`config.mk`:
```
export PLATFORM = asap7
export DESIGN_NAME = multicycle_ctrl_unit
export DESIGN_NICKNAME = d
export VERILOG_FILES = /design/src/rtl/riscv_ctrl_pkg.sv /design/src/rtl/alu_decoder.sv /design/src/rtl/multicycle_ctrl_unit.sv
export SDC_FILE = /design/constraint.sdc
export NUM_CORES = 1
export LEC_CHECK = 0
export BUFFER_PORTS_ARGS = -buffer_cell BUFx2_ASAP7_75t_R
export CAP_MARGIN = 20
export CORE_UTILIZATION = 43
export CORNER = BC
export CTS_CLUSTER_SIZE = 40
export DETAILED_ROUTE_END_ITERATION = 16
export PLACE_DENSITY = 0.86
export SYNTH_ARGS = -nofsm -noshare
export SYNTH_HDL_FRONTEND = slang
export SYNTH_SLANG_ARGS = --single-unit
```
`constraint.sdc`:
```
# times in ps, capacitances in fF
create_clock -name clk -period 160 [get_ports clk]
set_clock_uncertainty 10 [all_clocks]
set_input_delay 16 -clock clk [delete_from_list [all_inputs] [get_ports clk]]
set_output_delay 16 -clock clk [all_outputs]
set_load 5 [all_outputs]
```
`src/rtl/riscv_ctrl_pkg.sv`:
```
// Shared encodings for the RISC-V control units: FSM states, opcodes,
// ALU control codes and immediate formats.
package riscv_ctrl_pkg;

    typedef enum logic [3:0] {
        S_FETCH    = 4'd0,
        S_DECODE   = 4'd1,
        S_MEMADR   = 4'd2,
        S_MEMREAD  = 4'd3,
        S_MEMWB    = 4'd4,
        S_MEMWRITE = 4'd5,
        S_EXECR    = 4'd6,
        S_ALUWB    = 4'd7,
        S_EXECI    = 4'd8,
        S_JAL      = 4'd9,
        S_BEQ      = 4'd10
    } state_t;

    localparam logic [6:0] OP_LW  = 7'b0000011;
    localparam logic [6:0] OP_SW  = 7'b0100011;
    localparam logic [6:0] OP_R   = 7'b0110011;
    localparam logic [6:0] OP_I   = 7'b0010011;
    localparam logic [6:0] OP_BEQ = 7'b1100011;
    localparam logic [6:0] OP_JAL = 7'b1101111;

    localparam logic [1:0] ALUOP_ADD   = 2'b00;
    localparam logic [1:0] ALUOP_SUB   = 2'b01;
    localparam logic [1:0] ALUOP_FUNCT = 2'b10;

    localparam logic [2:0] ALU_ADD = 3'b000;
    localparam logic [2:0] ALU_SUB = 3'b001;
    localparam logic [2:0] ALU_AND = 3'b010;
    localparam logic [2:0] ALU_OR  = 3'b011;
    localparam logic [2:0] ALU_SLT = 3'b101;

    localparam logic [1:0] IMM_I = 2'b00;
    localparam logic [1:0] IMM_S = 2'b01;
    localparam logic [1:0] IMM_B = 2'b10;
    localparam logic [1:0] IMM_J = 2'b11;

    function automatic logic [1:0] imm_src(input logic [6:0] opcode);
        case (opcode)
            OP_SW:   imm_src = IMM_S;
            OP_BEQ:  imm_src = IMM_B;
            OP_JAL:  imm_src = IMM_J;
            default: imm_src = IMM_I;
        endcase
    endfunction

endpackage

```
`src/rtl/alu_decoder.sv`:
```
// Combinational ALU decoder: maps ALUOp/funct3/funct7/op[5] to ALUControl.
// Shared with the single-cycle control unit.
module alu_decoder
    import riscv_ctrl_pkg::*;
(
    input  logic [1:0] i_alu_op,
    input  logic [2:0] i_funct3,
    input  logic       i_funct7,
    input  logic       i_op5,
    output logic [2:0] o_alu_control
);

    always_comb begin
        o_alu_control = ALU_ADD;
        case (i_alu_op)
            ALUOP_SUB: o_alu_control = ALU_SUB;
            ALUOP_FUNCT: begin
                case (i_funct3)
                    // only R-type (op[5]=1) honours funct7 for sub; addi never subtracts
                    3'b000:  o_alu_control = ({i_op5, i_funct7} == 2'b11) ? ALU_SUB : ALU_ADD;
                    3'b010:  o_alu_control = ALU_SLT;
                    3'b110:  o_alu_control = ALU_OR;
                    3'b111:  o_alu_control = ALU_AND;
                    default: o_alu_control = ALU_ADD;
                endcase
            end
            default: o_alu_control = ALU_ADD;
        endcase
    end

endmodule

```
`src/rtl/multicycle_ctrl_unit.sv`:
```
// Multicycle RISC-V control FSM: sequences fetch/decode/execute/memory/writeback
// and drives all datapath selects, write enables and the ALU operation.
module multicycle_ctrl_unit
    import riscv_ctrl_pkg::*;
#(
    parameter state_t RESET_STATE = S_FETCH
) (
    input  logic       clk,
    input  logic       reset,
    input  logic [6:0] op,
    input  logic [2:0] funct3,
    input  logic       funct7,
    input  logic       Zero,
    input  logic       mem_ready,
    output logic       PCWrite,
    output logic       AdrSrc,
    output logic       MemWrite,
    output logic       IRWrite,
    output logic [1:0] ResultSrc,
    output logic [1:0] ALUSrcA,
    output logic [1:0] ALUSrcB,
    output logic [1:0] ImmSrc,
    output logic       RegWrite,
    output logic [2:0] ALUControl,
    output logic       illegal_op,
    output logic       instr_done
);

    state_t     r_state;
    state_t     w_next;
    logic [1:0] w_alu_op;

    always_ff @(posedge clk) begin
        if (reset) r_state <= RESET_STATE;
        else       r_state <= w_next;
    end

    always_comb begin
        w_next     = S_FETCH;
        w_alu_op   = ALUOP_ADD;
        PCWrite    = 1'b0;
        AdrSrc     = 1'b0;
        MemWrite   = 1'b0;
        IRWrite    = 1'b0;
        ResultSrc  = 2'b00;
        ALUSrcA    = 2'b00;
        ALUSrcB    = 2'b00;
        RegWrite   = 1'b0;
        illegal_op = 1'b0;
        instr_done = 1'b0;

        case (r_state)
            S_FETCH: begin
                ALUSrcB   = 2'b10;
                ResultSrc = 2'b10;
                IRWrite   = mem_ready;
                PCWrite   = mem_ready;
                w_next    = mem_ready ? S_DECODE : S_FETCH;
            end
            S_DECODE: begin
                ALUSrcA = 2'b01;
                ALUSrcB = 2'b01;
                case (op)
                    OP_LW, OP_SW: w_next = S_MEMADR;
                    OP_R:         w_next = S_EXECR;
                    OP_I:         w_next = S_EXECI;
                    OP_JAL:       w_next = S_JAL;
                    OP_BEQ:       w_next = S_BEQ;
                    default: begin
                        w_next     = S_FETCH;
                        illegal_op = 1'b1;
                    end
                endcase
            end
            S_MEMADR: begin
                ALUSrcA = 2'b10;
                ALUSrcB = 2'b01;
                w_next  = op[5] ? S_MEMWRITE : S_MEMREAD;
            end
            S_MEMREAD: begin
                AdrSrc = 1'b1;
                w_next = mem_ready ? S_MEMWB : S_MEMREAD;
            end
            S_MEMWB: begin
                ResultSrc  = 2'b01;
                RegWrite   = 1'b1;
                instr_done = 1'b1;
            end
            S_MEMWRITE: begin
                AdrSrc     = 1'b1;
                MemWrite   = 1'b1;
                instr_done = mem_ready;
                w_next     = mem_ready ? S_FETCH : S_MEMWRITE;
            end
            S_EXECR: begin
                ALUSrcA  = 2'b10;
                w_alu_op = ALUOP_FUNCT;
                w_next   = S_ALUWB;
            end
            S_ALUWB: begin
                RegWrite   = 1'b1;
                instr_done = 1'b1;
            end
            S_EXECI: begin
                ALUSrcA  = 2'b10;
                ALUSrcB  = 2'b01;
                w_alu_op = ALUOP_FUNCT;
                w_next   = S_ALUWB;
            end
            S_JAL: begin
                ALUSrcA = 2'b01;
                ALUSrcB = 2'b10;
                PCWrite = 1'b1;
                w_next  = S_ALUWB;
            end
            S_BEQ: begin
                ALUSrcA    = 2'b10;
                w_alu_op   = ALUOP_SUB;
                PCWrite    = Zero;
                instr_done = 1'b1;
            end
            default: w_next = S_FETCH;
        endcase

        // reset overrides the current state: no writes, selects as in fetch
        if (reset) begin
            w_alu_op   = ALUOP_ADD;
            PCWrite    = 1'b0;
            AdrSrc     = 1'b0;
            MemWrite   = 1'b0;
            IRWrite    = 1'b0;
            ResultSrc  = 2'b10;
            ALUSrcA    = 2'b00;
            ALUSrcB    = 2'b10;
            RegWrite   = 1'b0;
            illegal_op = 1'b0;
            instr_done = 1'b0;
        end
    end

    assign ImmSrc = imm_src(op);

    alu_decoder u_alu_decoder (
        .i_alu_op      (w_alu_op),
        .i_funct3      (funct3),
        .i_funct7      (funct7),
        .i_op5         (op[5]),
        .o_alu_control (ALUControl)
    );

endmodule

```
==> run_results.csv, run 1 <==
group,metric,value,unit
timing,setup_slack,-37.46,ps
worst_hold_path,hold_depth,3,
logic_synthesis,ys_warn_count,1,
pwr,leakagePower,0.01454,uW
timing,final-setup-viol-count,18,
logic_synthesis,yosys-top-cells-area,"DFFHQNx1, OA21x2, AND2x2",
drt,m4_length,35,um
layout,drive_above_1_share,67.32,%
clock_tree,cts_inserted_buffers,3,
layout,largestRegisters,"r_state: 4 flops",
grt,grt_max_degree,12,
floorplan,dieArea,45.68,sq um
logic_synthesis,synth_top_area_share,11.98,%
flow_run,cap_viol_max_count,0,
timing,timing.final.crit_period,197.5,ps
pwr,power_density,9071,nW/um^2
placed_design,io_buffers,32,
timing,setup_tns,-452.5,ps
placed_design,place.gp.congestion,0.5099,
logic_synthesis,syn_avg_cell_area,0.09938,sq um
placed_design,dp_hpwl,220.2,um
run_status,violations,"setup timing",
grt,groute.usage.overall,8.923,%
setup_path,cp.required,134,ps
run_status,status,"finished with violations",
logic_synthesis,synth_top_area_cell,"DFFHQNx1",
setup_path,arrival,171,ps
grt,grt_pass1_vias,1160,
timing,fin_crit_sh,123.4,%
clock_tree,cts_max_path_buffers,2,
clock_tree,cts_sinks,4,
logic_synthesis,syn_nets,113,
layout,antenna_cells,0,
timing,fmax,5.064,GHz
drt,drc,0,
drt,m2Wirelength,98,um
logic_synthesis,yosysSeqAreaShare,11.98,%
timing,slew_viol_final,0,
layout,areaGrowthSynthToFinish,71.71,%
clock_tree,root_buffer,"BUFx2",
timing,rsz0062_at_grt,"yes",
drt,vias,1170,
setup_path,rr_worst_depth,7,
layout,layout_common_cells,"BUFx3, BUFx2, BUFx6f, OA21x2, INVx1",
logic_synthesis,synth-seq-cells,4,
logic_synthesis,netlist_area,9.739,sq um
logic_synthesis,syn-instance-count,98,
clock_tree,cts_hold_buf,0,
drt,postRouteAntennaNets,0,
setup_path,start_kind,"register",
clock_tree,clk_pin_slew,7,ps
timing,worstMarginPinSlew,33.65,ps
floorplan,die_h,6.759,um
layout,final_nets,170,
drt,wl_per_cell,1.738,um
clock_tree,cts.htree.levels,1,
floorplan,rows,17,
pwr,finalPower,151.7,uW
setup_path,path_class,"register to output port",
drt,m3_wirelength,176,um
drt,drtIter0Drc,30,
clock_tree,clock_latency,25,ps
timing,hold_viol,0,
timing,maxSlewHeadroom,89.48,%
floorplan,boundaryPins,33,
floorplan,initial_core_util,45.16,%
grt,grt_pass1_wl,511,um
layout,top_register,"r_state",
pwr,ir_worst_vdd,2692,uV
setup_path,cp-end-kind,"output port",
worst_hold_path,hold_path_class,"input port to register",
floorplan,core_area,21.56,sq um
clock_tree,cts_tree,"built",
layout,layout_commonest_cell,"BUFx3",
layout,largest_reg_flops,4,
logic_synthesis,ys_types,25,
drt,routed_wl,325,um
floorplan,die_w,6.759,um
grt,grt_overflow,0,
drt,first_pass_iters,2,
drt,viasPerCell,6.257,
setup_path,path_max_fanout,3,
[worst paths after layout]
kind | startpoint | endpoint | slack [ps]
setup reg to reg | r_state[1] | r_state[0] | -17
hold / removal | op[5] | r_state[2] | 22
hold reg to reg | r_state[3] | r_state[2] | 69
setup / recovery | r_state[3] | ALUControl[0] | -37
[power breakdown]
part	switching [uW]	internal [uW]	total, uW	leakage (uW)
registers	0.630	39.0	39.6	0.000701
clock network	14.8	24.6	39.5	0.000130
logic	34.5	38.1	72.6	0.0137
total	49.9	102	152	0.0145
[cell usage after synthesis]
cell,count
XOR2x2,2
NOR3x1,1
AND3x2,1
INVx2,1
BUFx2,5
AND3x1,10
NOR2x1,3
OA21x2,11
OR4x1,1
AND2x2,12
AND5x1,1
OR2x2,2
AND4x1,5
OR3x1,1
AND4x2,1
DFFHQNx1,4
XOR2x1,1
OR5x1,2
INVx1,13
NAND2x1,2
AO22x1,2
OA211x2,1
MAJx2,1
AO21x1,9
AO32x1,6
[final cells by class]
type | count | area [sq um]
repair buffers | 57 | 5.599
multi-input cells | 75 | 8.063
flip-flops and latches | 4 | 1.181
fillers | 111 | 4.841
well taps | 34 | 0.9914
inverters | 14 | 0.6707
clock buffers | 3 | 0.2187
[worst max-delay path: stages (launching register included)]
cell	delay, ps
DFFHQNx1	45
INVx2	10
AND2x4	16
AO22x2	19
AND2x4	15
AO32x2	26
BUFx6f	15
[layer usage]
| layer | track usage (%) | vias to the layer above | part of all wire [%] |
|---|---|---|---|
| M1 | - | 464 | - |
| M2 | 14.98 | 603 | 30 |
| M3 | 21.54 | 85 | 54 |
| M4 | 2.695 | 18 | 11 |
| M5 | 3.547 | 0 | 4.6 |
| M6 | 0 | 0 | 0 |
| M7 | 0 | - | 0 |
[per-stage QoR]
| step | hold slack, ps | setup slack [ps] | cell area (sq um) | cells | util, % |
|---|---|---|---|---|---|
| CTS | 21.59 | -36.45 | 16.39 | 186 | 76.00 |
| global route | 21.56 | -41.23 | 16.72 | 187 | 77.55 |
| finish | 22.02 | -37.46 | 16.72 | 187 | 77.55 |
| detailed placement | 46.23 | -11.65 | 14.38 | 176 | 66.67 |
| floorplan | 24.30 | -8.778 | 9.885 | 98 | - |
| global placement | 45.36 | -8.639 | 14.38 | 176 | 66.67 |
[what timing repair did]
item                                    in CTS  in global routing
resized for setup                           43                  6
cloned                                       1                  0
setup buffers                                6                  1
hold endpoints to repair                     0                  0
endpoints found under the setup margin      19                 19
pin swaps                                   14                  8
[cells by family after synthesis]
| logic type | count (synthesis) | synth area share, % |
|---|---|---|
| buf+inv | 19 | 10.18 |
| simple gates | 42 | 40.72 |
| compound gates | 29 | 30.69 |
| flops | 4 | 11.98 |
| xor+xnor | 3 | 5.090 |
| fa+ha+maj | 1 | 1.347 |
No activity file was read; power rests on OpenSTA's default activity.
==> inputs of run 2 (changes only) <==
--- a/config.mk
+++ b/config.mk
@@ -7,11 +7,11 @@
 export LEC_CHECK = 0
 export BUFFER_PORTS_ARGS = -buffer_cell BUFx2_ASAP7_75t_R
 export CAP_MARGIN = 20
-export CORE_UTILIZATION = 43
+export CORE_UTILIZATION = 50
 export CORNER = BC
 export CTS_CLUSTER_SIZE = 40
 export DETAILED_ROUTE_END_ITERATION = 16
-export PLACE_DENSITY = 0.86
+export PLACE_DENSITY = 0.93
 export SYNTH_ARGS = -nofsm -noshare
 export SYNTH_HDL_FRONTEND = slang
 export SYNTH_SLANG_ARGS = --single-unit
==> constraint.sdc (replaced) <==
# times in ps, capacitances in fF
create_clock -name clk -period 250 [get_ports clk]
set_clock_uncertainty 10 [all_clocks]
set_input_delay 25 -clock clk [delete_from_list [all_inputs] [get_ports clk]]
set_output_delay 25 -clock clk [all_outputs]
set_load 5 [all_outputs]
==> run 2 against run 1 <==
Compared with the run above:
- the flow now finishes without violations
- wire length decreased by 25%
- design area down 21%
- count of clock-buffer cells in the layout is the same
- largest cell class unchanged
- final cell count fell by 12%
- critical path depth is the same
- hold slack better by 6.1 ps
- highest routed layer unchanged
==> run_results.csv, run 2 (synthesis gave the netlist of run 1 again) <==
group,metric,value,unit
grt,grt_pass1_vias,918,
setup_path,critPathBufInv,2,
layout,fin_cells,164,
layout,layout_common_cells,"BUFx2, INVx1, AND2x2, OA21x2, AND3x1",
setup_path,path_max_fanout,7,
clock_tree,root_buffer,"BUFx2",
timing,rsz0062_at_grt,"no",
clock_tree,cts_max_path_buffers,2,
grt,groute.usage.overall,7.216,%
setup_path,cp-startpoint,"r_state[1]",
drt,drtIter0Drc,34,
run_status,status,"completed",
drt,vias,1010,
clock_tree,cts_setup_buffers,0,
grt,grt_pass1_wl,397,um
floorplan,rows,16,
timing,final-setup-viol-count,0,
drt,drc,0,
setup_path,arrival,190,ps
setup_path,cp_slowest_stage_delay,51,ps
timing,timing.final.crit_period,225.1,ps
timing,slew_viol_final,0,
floorplan,dieArea,41.13,sq um
flow_run,cap_viol_max_count,0,
drt,routed_wl,244,um
layout,multiInputGateArea,7.582,sq um
layout,final_nets,149,
layout,nFillCells,122,
placed_design,dp_hpwl,201.9,um
layout,areaGrowthSynthToFinish,35.64,%
timing,maxSlewHeadroom,84.28,%
setup_path,critical-path-top-delay-family,"flip-flops",
layout,drive_above_1_share,53.79,%
clock_tree,clk_pin_slew,7,ps
setup_path,path_class,"register to output port",
setup_path,start_kind,"register",
grt,grt_overflow,0,
floorplan,boundaryPins,33,
pwr,finalPower,85.56,uW
layout,ff_latch_area,1.166,sq um
timing,setup_tns,0,ps
clock_tree,cts_tree,"built",
layout,antenna_cells,0,
setup_path,path_cells,"INVx1 -> AND2x2 -> AO22x1 -> AO21x1 -> AND2x2 -> BUFx2",
placed_design,io_buffers,32,
setup_path,cp-end-kind,"output port",
placed_design,place.gp.congestion,0.5129,
floorplan,die_h,6.413,um
worst_hold_path,hold_path.startpoint,"op[5]",
clock_tree,cts_hold_buf,0,
setup_path,slowest_stage,"DFFHQNx1",
floorplan,core_area,18.90,sq um
placed_design,place_inst,161,
pwr,pwr-share-seq,29.5,%
clock_tree,cts_sinks,4,
clock_tree,cts.htree.levels,1,
layout,top_register,"r_state",
pwr,comb_power_share,41.1,%
floorplan,initial_core_util,51.54,%
pwr,p_switching,28.58,uW
clock_tree,cts_inserted_buffers,3,
clock_tree,clock_latency,25,ps
pwr,power_density,6477,nW/um^2
pwr,ir_worst_vdd,1687,uV
setup_path,crit_top_cell,"AND2x2",
grt,grt_max_degree,21,
timing,fin_crit_sh,90.02,%
floorplan,die_w,6.413,um
pwr,leakagePower,0.009404,uW
layout,largestRegisters,"r_state: 4 flops",
drt,first_pass_iters,2,
layout,layout_commonest_cell,"BUFx2",
pwr,p_int,56.97,uW
layout,largest_reg_flops,4,
setup_path,timing.rr.start,"r_state[1]",
drt,wl_per_cell,1.488,um
setup_path,cp.required,215,ps
pwr,swShare,33.41,%
pwr,p_clk_share,29.4,%
worst_hold_path,hold_path_class,"input port to register",
drt,postRouteAntennaNets,0,
timing,worstMarginPinSlew,50.32,ps
timing,fmax,4.443,GHz
drt,viasPerCell,6.159,
clock_tree,cts-resized-gates,0,
timing,hold_viol,0,
-- run 2: cell types whose count changed in the layout (fill, tap and decap cells not counted), moves of 2 or more --
| cell | delta |
|---|---|
| BUFx3 | -20 |
| BUFx6f | -15 |
| BUFx2 | +14 |
| AND2x2 | +5 |
| AND2x4 | -5 |
| INVx1 | +3 |
| INVx2 | -3 |
| AO21x1 | +2 |
| AO21x2 | -2 |
-- run 2: area by class of cell --
type                            count  share of cell area [%]
Multi-Input combinational cell     75                   57.40
Inverter                           14                   4.746
Clock buffer                        3                   1.656
Tap cell                           32                   7.064
Timing Repair Buffer               36                   20.31
Sequential cell                     4                   8.830
-- run 2: power groups by stage --
| stage | Combinational [uW] | Sequential, uW | Clock (uW) |
|---|---|---|---|
| after floorplan | 22.9 | 25.6 | 0 |
| after global placement | 34.7 | 25.7 | 0 |
| after detailed placement | 35.1 | 25.7 | 0 |
| after CTS | 35.2 | 25.3 | 25.2 |
| after global routing | 36.4 | 25.3 | 26.8 |
| final | 35.2 | 25.2 | 25.1 |
-- run 2: metrics by stage --
| stage | area (sq um) | util (%) | hold slack (ps) | worst slack, ps |
|---|---|---|---|---|
| floorplan | 9.739 | - | 33.30 | 62.74 |
| global placement | 12.99 | 68.75 | 49.79 | 58.35 |
| detailed placement | 12.99 | 68.75 | 50.46 | 53.97 |
| CTS | 13.21 | 69.91 | 27.47 | 26.71 |
| global route | 13.21 | 69.91 | 27.10 | 21.39 |
| finish | 13.21 | 69.91 | 28.08 | 24.94 |
-- run 2: final timing paths --
| kind | endpoint | slack, ps | cells past startpoint |
|---|---|---|---|
| worst max register to register | r_state[0] | 75 | 5 |
| worst min register to register | r_state[2] | 51 | 2 |
| worst max-delay path | instr_done | 25 | 6 |
| worst min-delay path | r_state[2] | 28 | 3 |
-- run 2: per-layer routing --
metal  GRT usage [%]  routed length (um)
M2             14.67                  87
M3             16.05                 126
M4             2.020                  25
M5             1.967                   4
M6                 0                   0
M7                 0                   0
-- run 2: worst min-delay path: cells and delay by family --
kind | cells | cell delay (ps)
buffers and inverters | 1 | 15
AO/OA/AOI/OAI | 2 | 33
==> inputs of run 3 (changes only) <==
--- a/config.mk
+++ b/config.mk
@@ -7,11 +7,11 @@
 export LEC_CHECK = 0
 export BUFFER_PORTS_ARGS = -buffer_cell BUFx2_ASAP7_75t_R
 export CAP_MARGIN = 20
-export CORE_UTILIZATION = 50
+export CORE_UTILIZATION = 40
 export CORNER = BC
 export CTS_CLUSTER_SIZE = 40
 export DETAILED_ROUTE_END_ITERATION = 16
-export PLACE_DENSITY = 0.93
+export PLACE_DENSITY = 0.79
 export SYNTH_ARGS = -nofsm -noshare
 export SYNTH_HDL_FRONTEND = slang
 export SYNTH_SLANG_ARGS = --single-unit
==> run 3 against run 2 <==
Compared with the run above:
- first-iteration DRC count rose by 56%
- register-to-register slack improved by 15 ps
- die area rose by 17%
- critical path depth did not move
- non-clock buffer count rose by 1
- fmax rose by 3.4%
- utilization fell by 10 points
- flip-flop and latch count did not move
- clock power rose by 2%
- sequential power barely moved
- via count fell by 0.20%
- critical path type unchanged
==> run_results.csv, run 3 (synthesis gave the netlist of run 1 again) <==
group,metric,value,unit
pwr,finalPower,85.90,uW
pwr,power_density,6432,nW/um^2
floorplan,initial_core_util,43.66,%
setup_path,slowest_stage,"DFFHQNx1",
timing,maxSlewHeadroom,84.48,%
timing,fin_crit_sh,87.06,%
clock_tree,cts_setup_buffers,0,
drt,m3_wirelength,115,um
layout,multiInputGateArea,7.582,sq um
layout,nFillCells,148,
run_status,status,"completed",
pwr,p_int,56.98,uW
pwr,pwr-share-seq,29.3,%
timing,setup_tns,0,ps
drt,routed_wl,240,um
drt,wl_per_cell,1.437,um
layout,design_area,13.36,sq um
placed_design,place.gp.congestion,0.5128,
floorplan,dieArea,48.08,sq um
setup_path,start_kind,"register",
timing,setup_slack,32.35,ps
drt,m2Wirelength,91,um
drt,first_pass_iters,3,
pwr,leakagePower,0.009507,uW
clock_tree,cts_sinks,4,
setup_path,arrival,183,ps
setup_path,cp_slowest_stage_delay,37,ps
placed_design,io_buffers,32,
layout,top_register,"r_state",
floorplan,core_area,22.31,sq um
setup_path,critPathBufInv,2,
pwr,comb_power_share,40.9,%
placed_design,postPlaceCellArea,13.14,sq um
flow_run,cap_viol_max_count,0,
layout,drive_above_1_share,54.14,%
grt,grt_pass1_vias,927,
setup_path,r2r_slack,90,ps
setup_path,cp.required,215,ps
setup_path,critical-path-top-delay-family,"buffers and inverters",
layout,antenna_cells,0,
placed_design,place_ws,60.39,ps
timing,hold_viol,0,
worst_hold_path,hold_path_class,"input port to register",
layout,largestRegisters,"r_state: 4 flops",
clock_tree,root_buffer,"BUFx2",
timing,worstMarginPinSlew,49.65,ps
pwr,ir_worst_vdd,1661,uV
setup_path,crit_top_cell,"AND2x2",
layout,final_nets,150,
grt,groute.usage.overall,6.246,%
setup_path,path_class,"register to output port",
clock_tree,cts.htree.levels,1,
timing,final-setup-viol-count,0,
placed_design,dp_hpwl,198.5,um
timing,rsz0062_at_grt,"no",
pwr,p_clk_share,29.8,%
drt,drc,0,
setup_path,cp-end-kind,"output port",
setup_path,path_cells,"BUFx3 -> AND2x2 -> AO22x1 -> AND2x2 -> AO32x1 -> BUFx2",
clock_tree,clk_pin_slew,8,ps
timing,slew_viol_final,0,
timing,timing.final.crit_period,217.6,ps
floorplan,rows,17,
timing,fmax,4.595,GHz
floorplan,die_w,6.934,um
layout,layout_commonest_cell,"BUFx2",
grt,grt_pass1_wl,401,um
timing,whs,27.88,ps
pwr,swShare,33.65,%
drt,postRouteAntennaNets,0,
floorplan,boundaryPins,33,
drt,m4_length,24,um
clock_tree,clock_latency,25,ps
layout,ff_latch_area,1.166,sq um
layout,layout_common_cells,"BUFx2, INVx1, AND2x2, OA21x2, AND3x1",
setup_path,path_max_fanout,12,
pwr,p_switching,28.91,uW
clock_tree,cts_tree,"built",
clock_tree,cts_max_path_buffers,2,
layout,largest_reg_flops,4,
clock_tree,cts_inserted_buffers,3,
drt,vias,1008,
clock_tree,cts_hold_buf,0,
floorplan,die_h,6.934,um
clock_tree,cts-resized-gates,0,
drt,viasPerCell,6.036,
grt,grt_max_degree,21,
layout,areaGrowthSynthToFinish,37.13,%
grt,grt_overflow,0,
drt,drtIter0Drc,53,
## run 3: changes by cell type in the layout (fill, tap and decap cells not counted), sizes merged
| cell | delta |
|---|---|
| BUF | +1 |
## run 3: layout make-up
type,count,share of cell area [%]
multi-input cells,75,56.77
repair buffers,37,20.74
flip-flops and latches,4,8.734
well taps,34,7.424
inverters,14,4.694
clock buffers,3,1.638
## run 3: per-layer routing
layer  up-vias  track usage [%]  share of wire, %
M7           -                0                 0
M6           0                0                 0
M5           0            2.802               3.3
M4           8            2.659                10
M3          53            12.65                48
M2         521            12.24                38
M1         426                -                 -
## run 3: power groups by stage
| stage | Combinational, uW | Clock (uW) | Sequential [uW] |
|---|---|---|---|
| 2_1_floorplan | 22.9 | 0 | 25.6 |
| 5_1_grt | 36.5 | 26.7 | 25.2 |
| 4_1_cts | 35.2 | 26.1 | 25.2 |
| 3_3_place_gp | 34.7 | 0 | 25.6 |
| 6_report | 35.2 | 25.6 | 25.2 |
| 3_5_place_dp | 35.1 | 0 | 25.6 |
## run 3: stage by stage
stage / instances / utilization (%)
after floorplan: 98 / -
after global placement: 164 / 58.89
after detailed placement: 164 / 58.89
after CTS: 167 / 59.87
after global routing: 167 / 59.87
final: 167 / 59.87
## run 3: tightest hold or removal path, stage by stage
cell and delay, ps:
BUFx2 13, INVx1 18, AND3x2 18
## run 3: worst paths after layout
path | from | to | cells after the start
hold reg to reg | r_state[3] | r_state[2] | 2
setup reg to reg | r_state[3] | r_state[2] | 4
setup / recovery | r_state[1] | ALUControl[0] | 6
hold / removal | reset | r_state[3] | 3
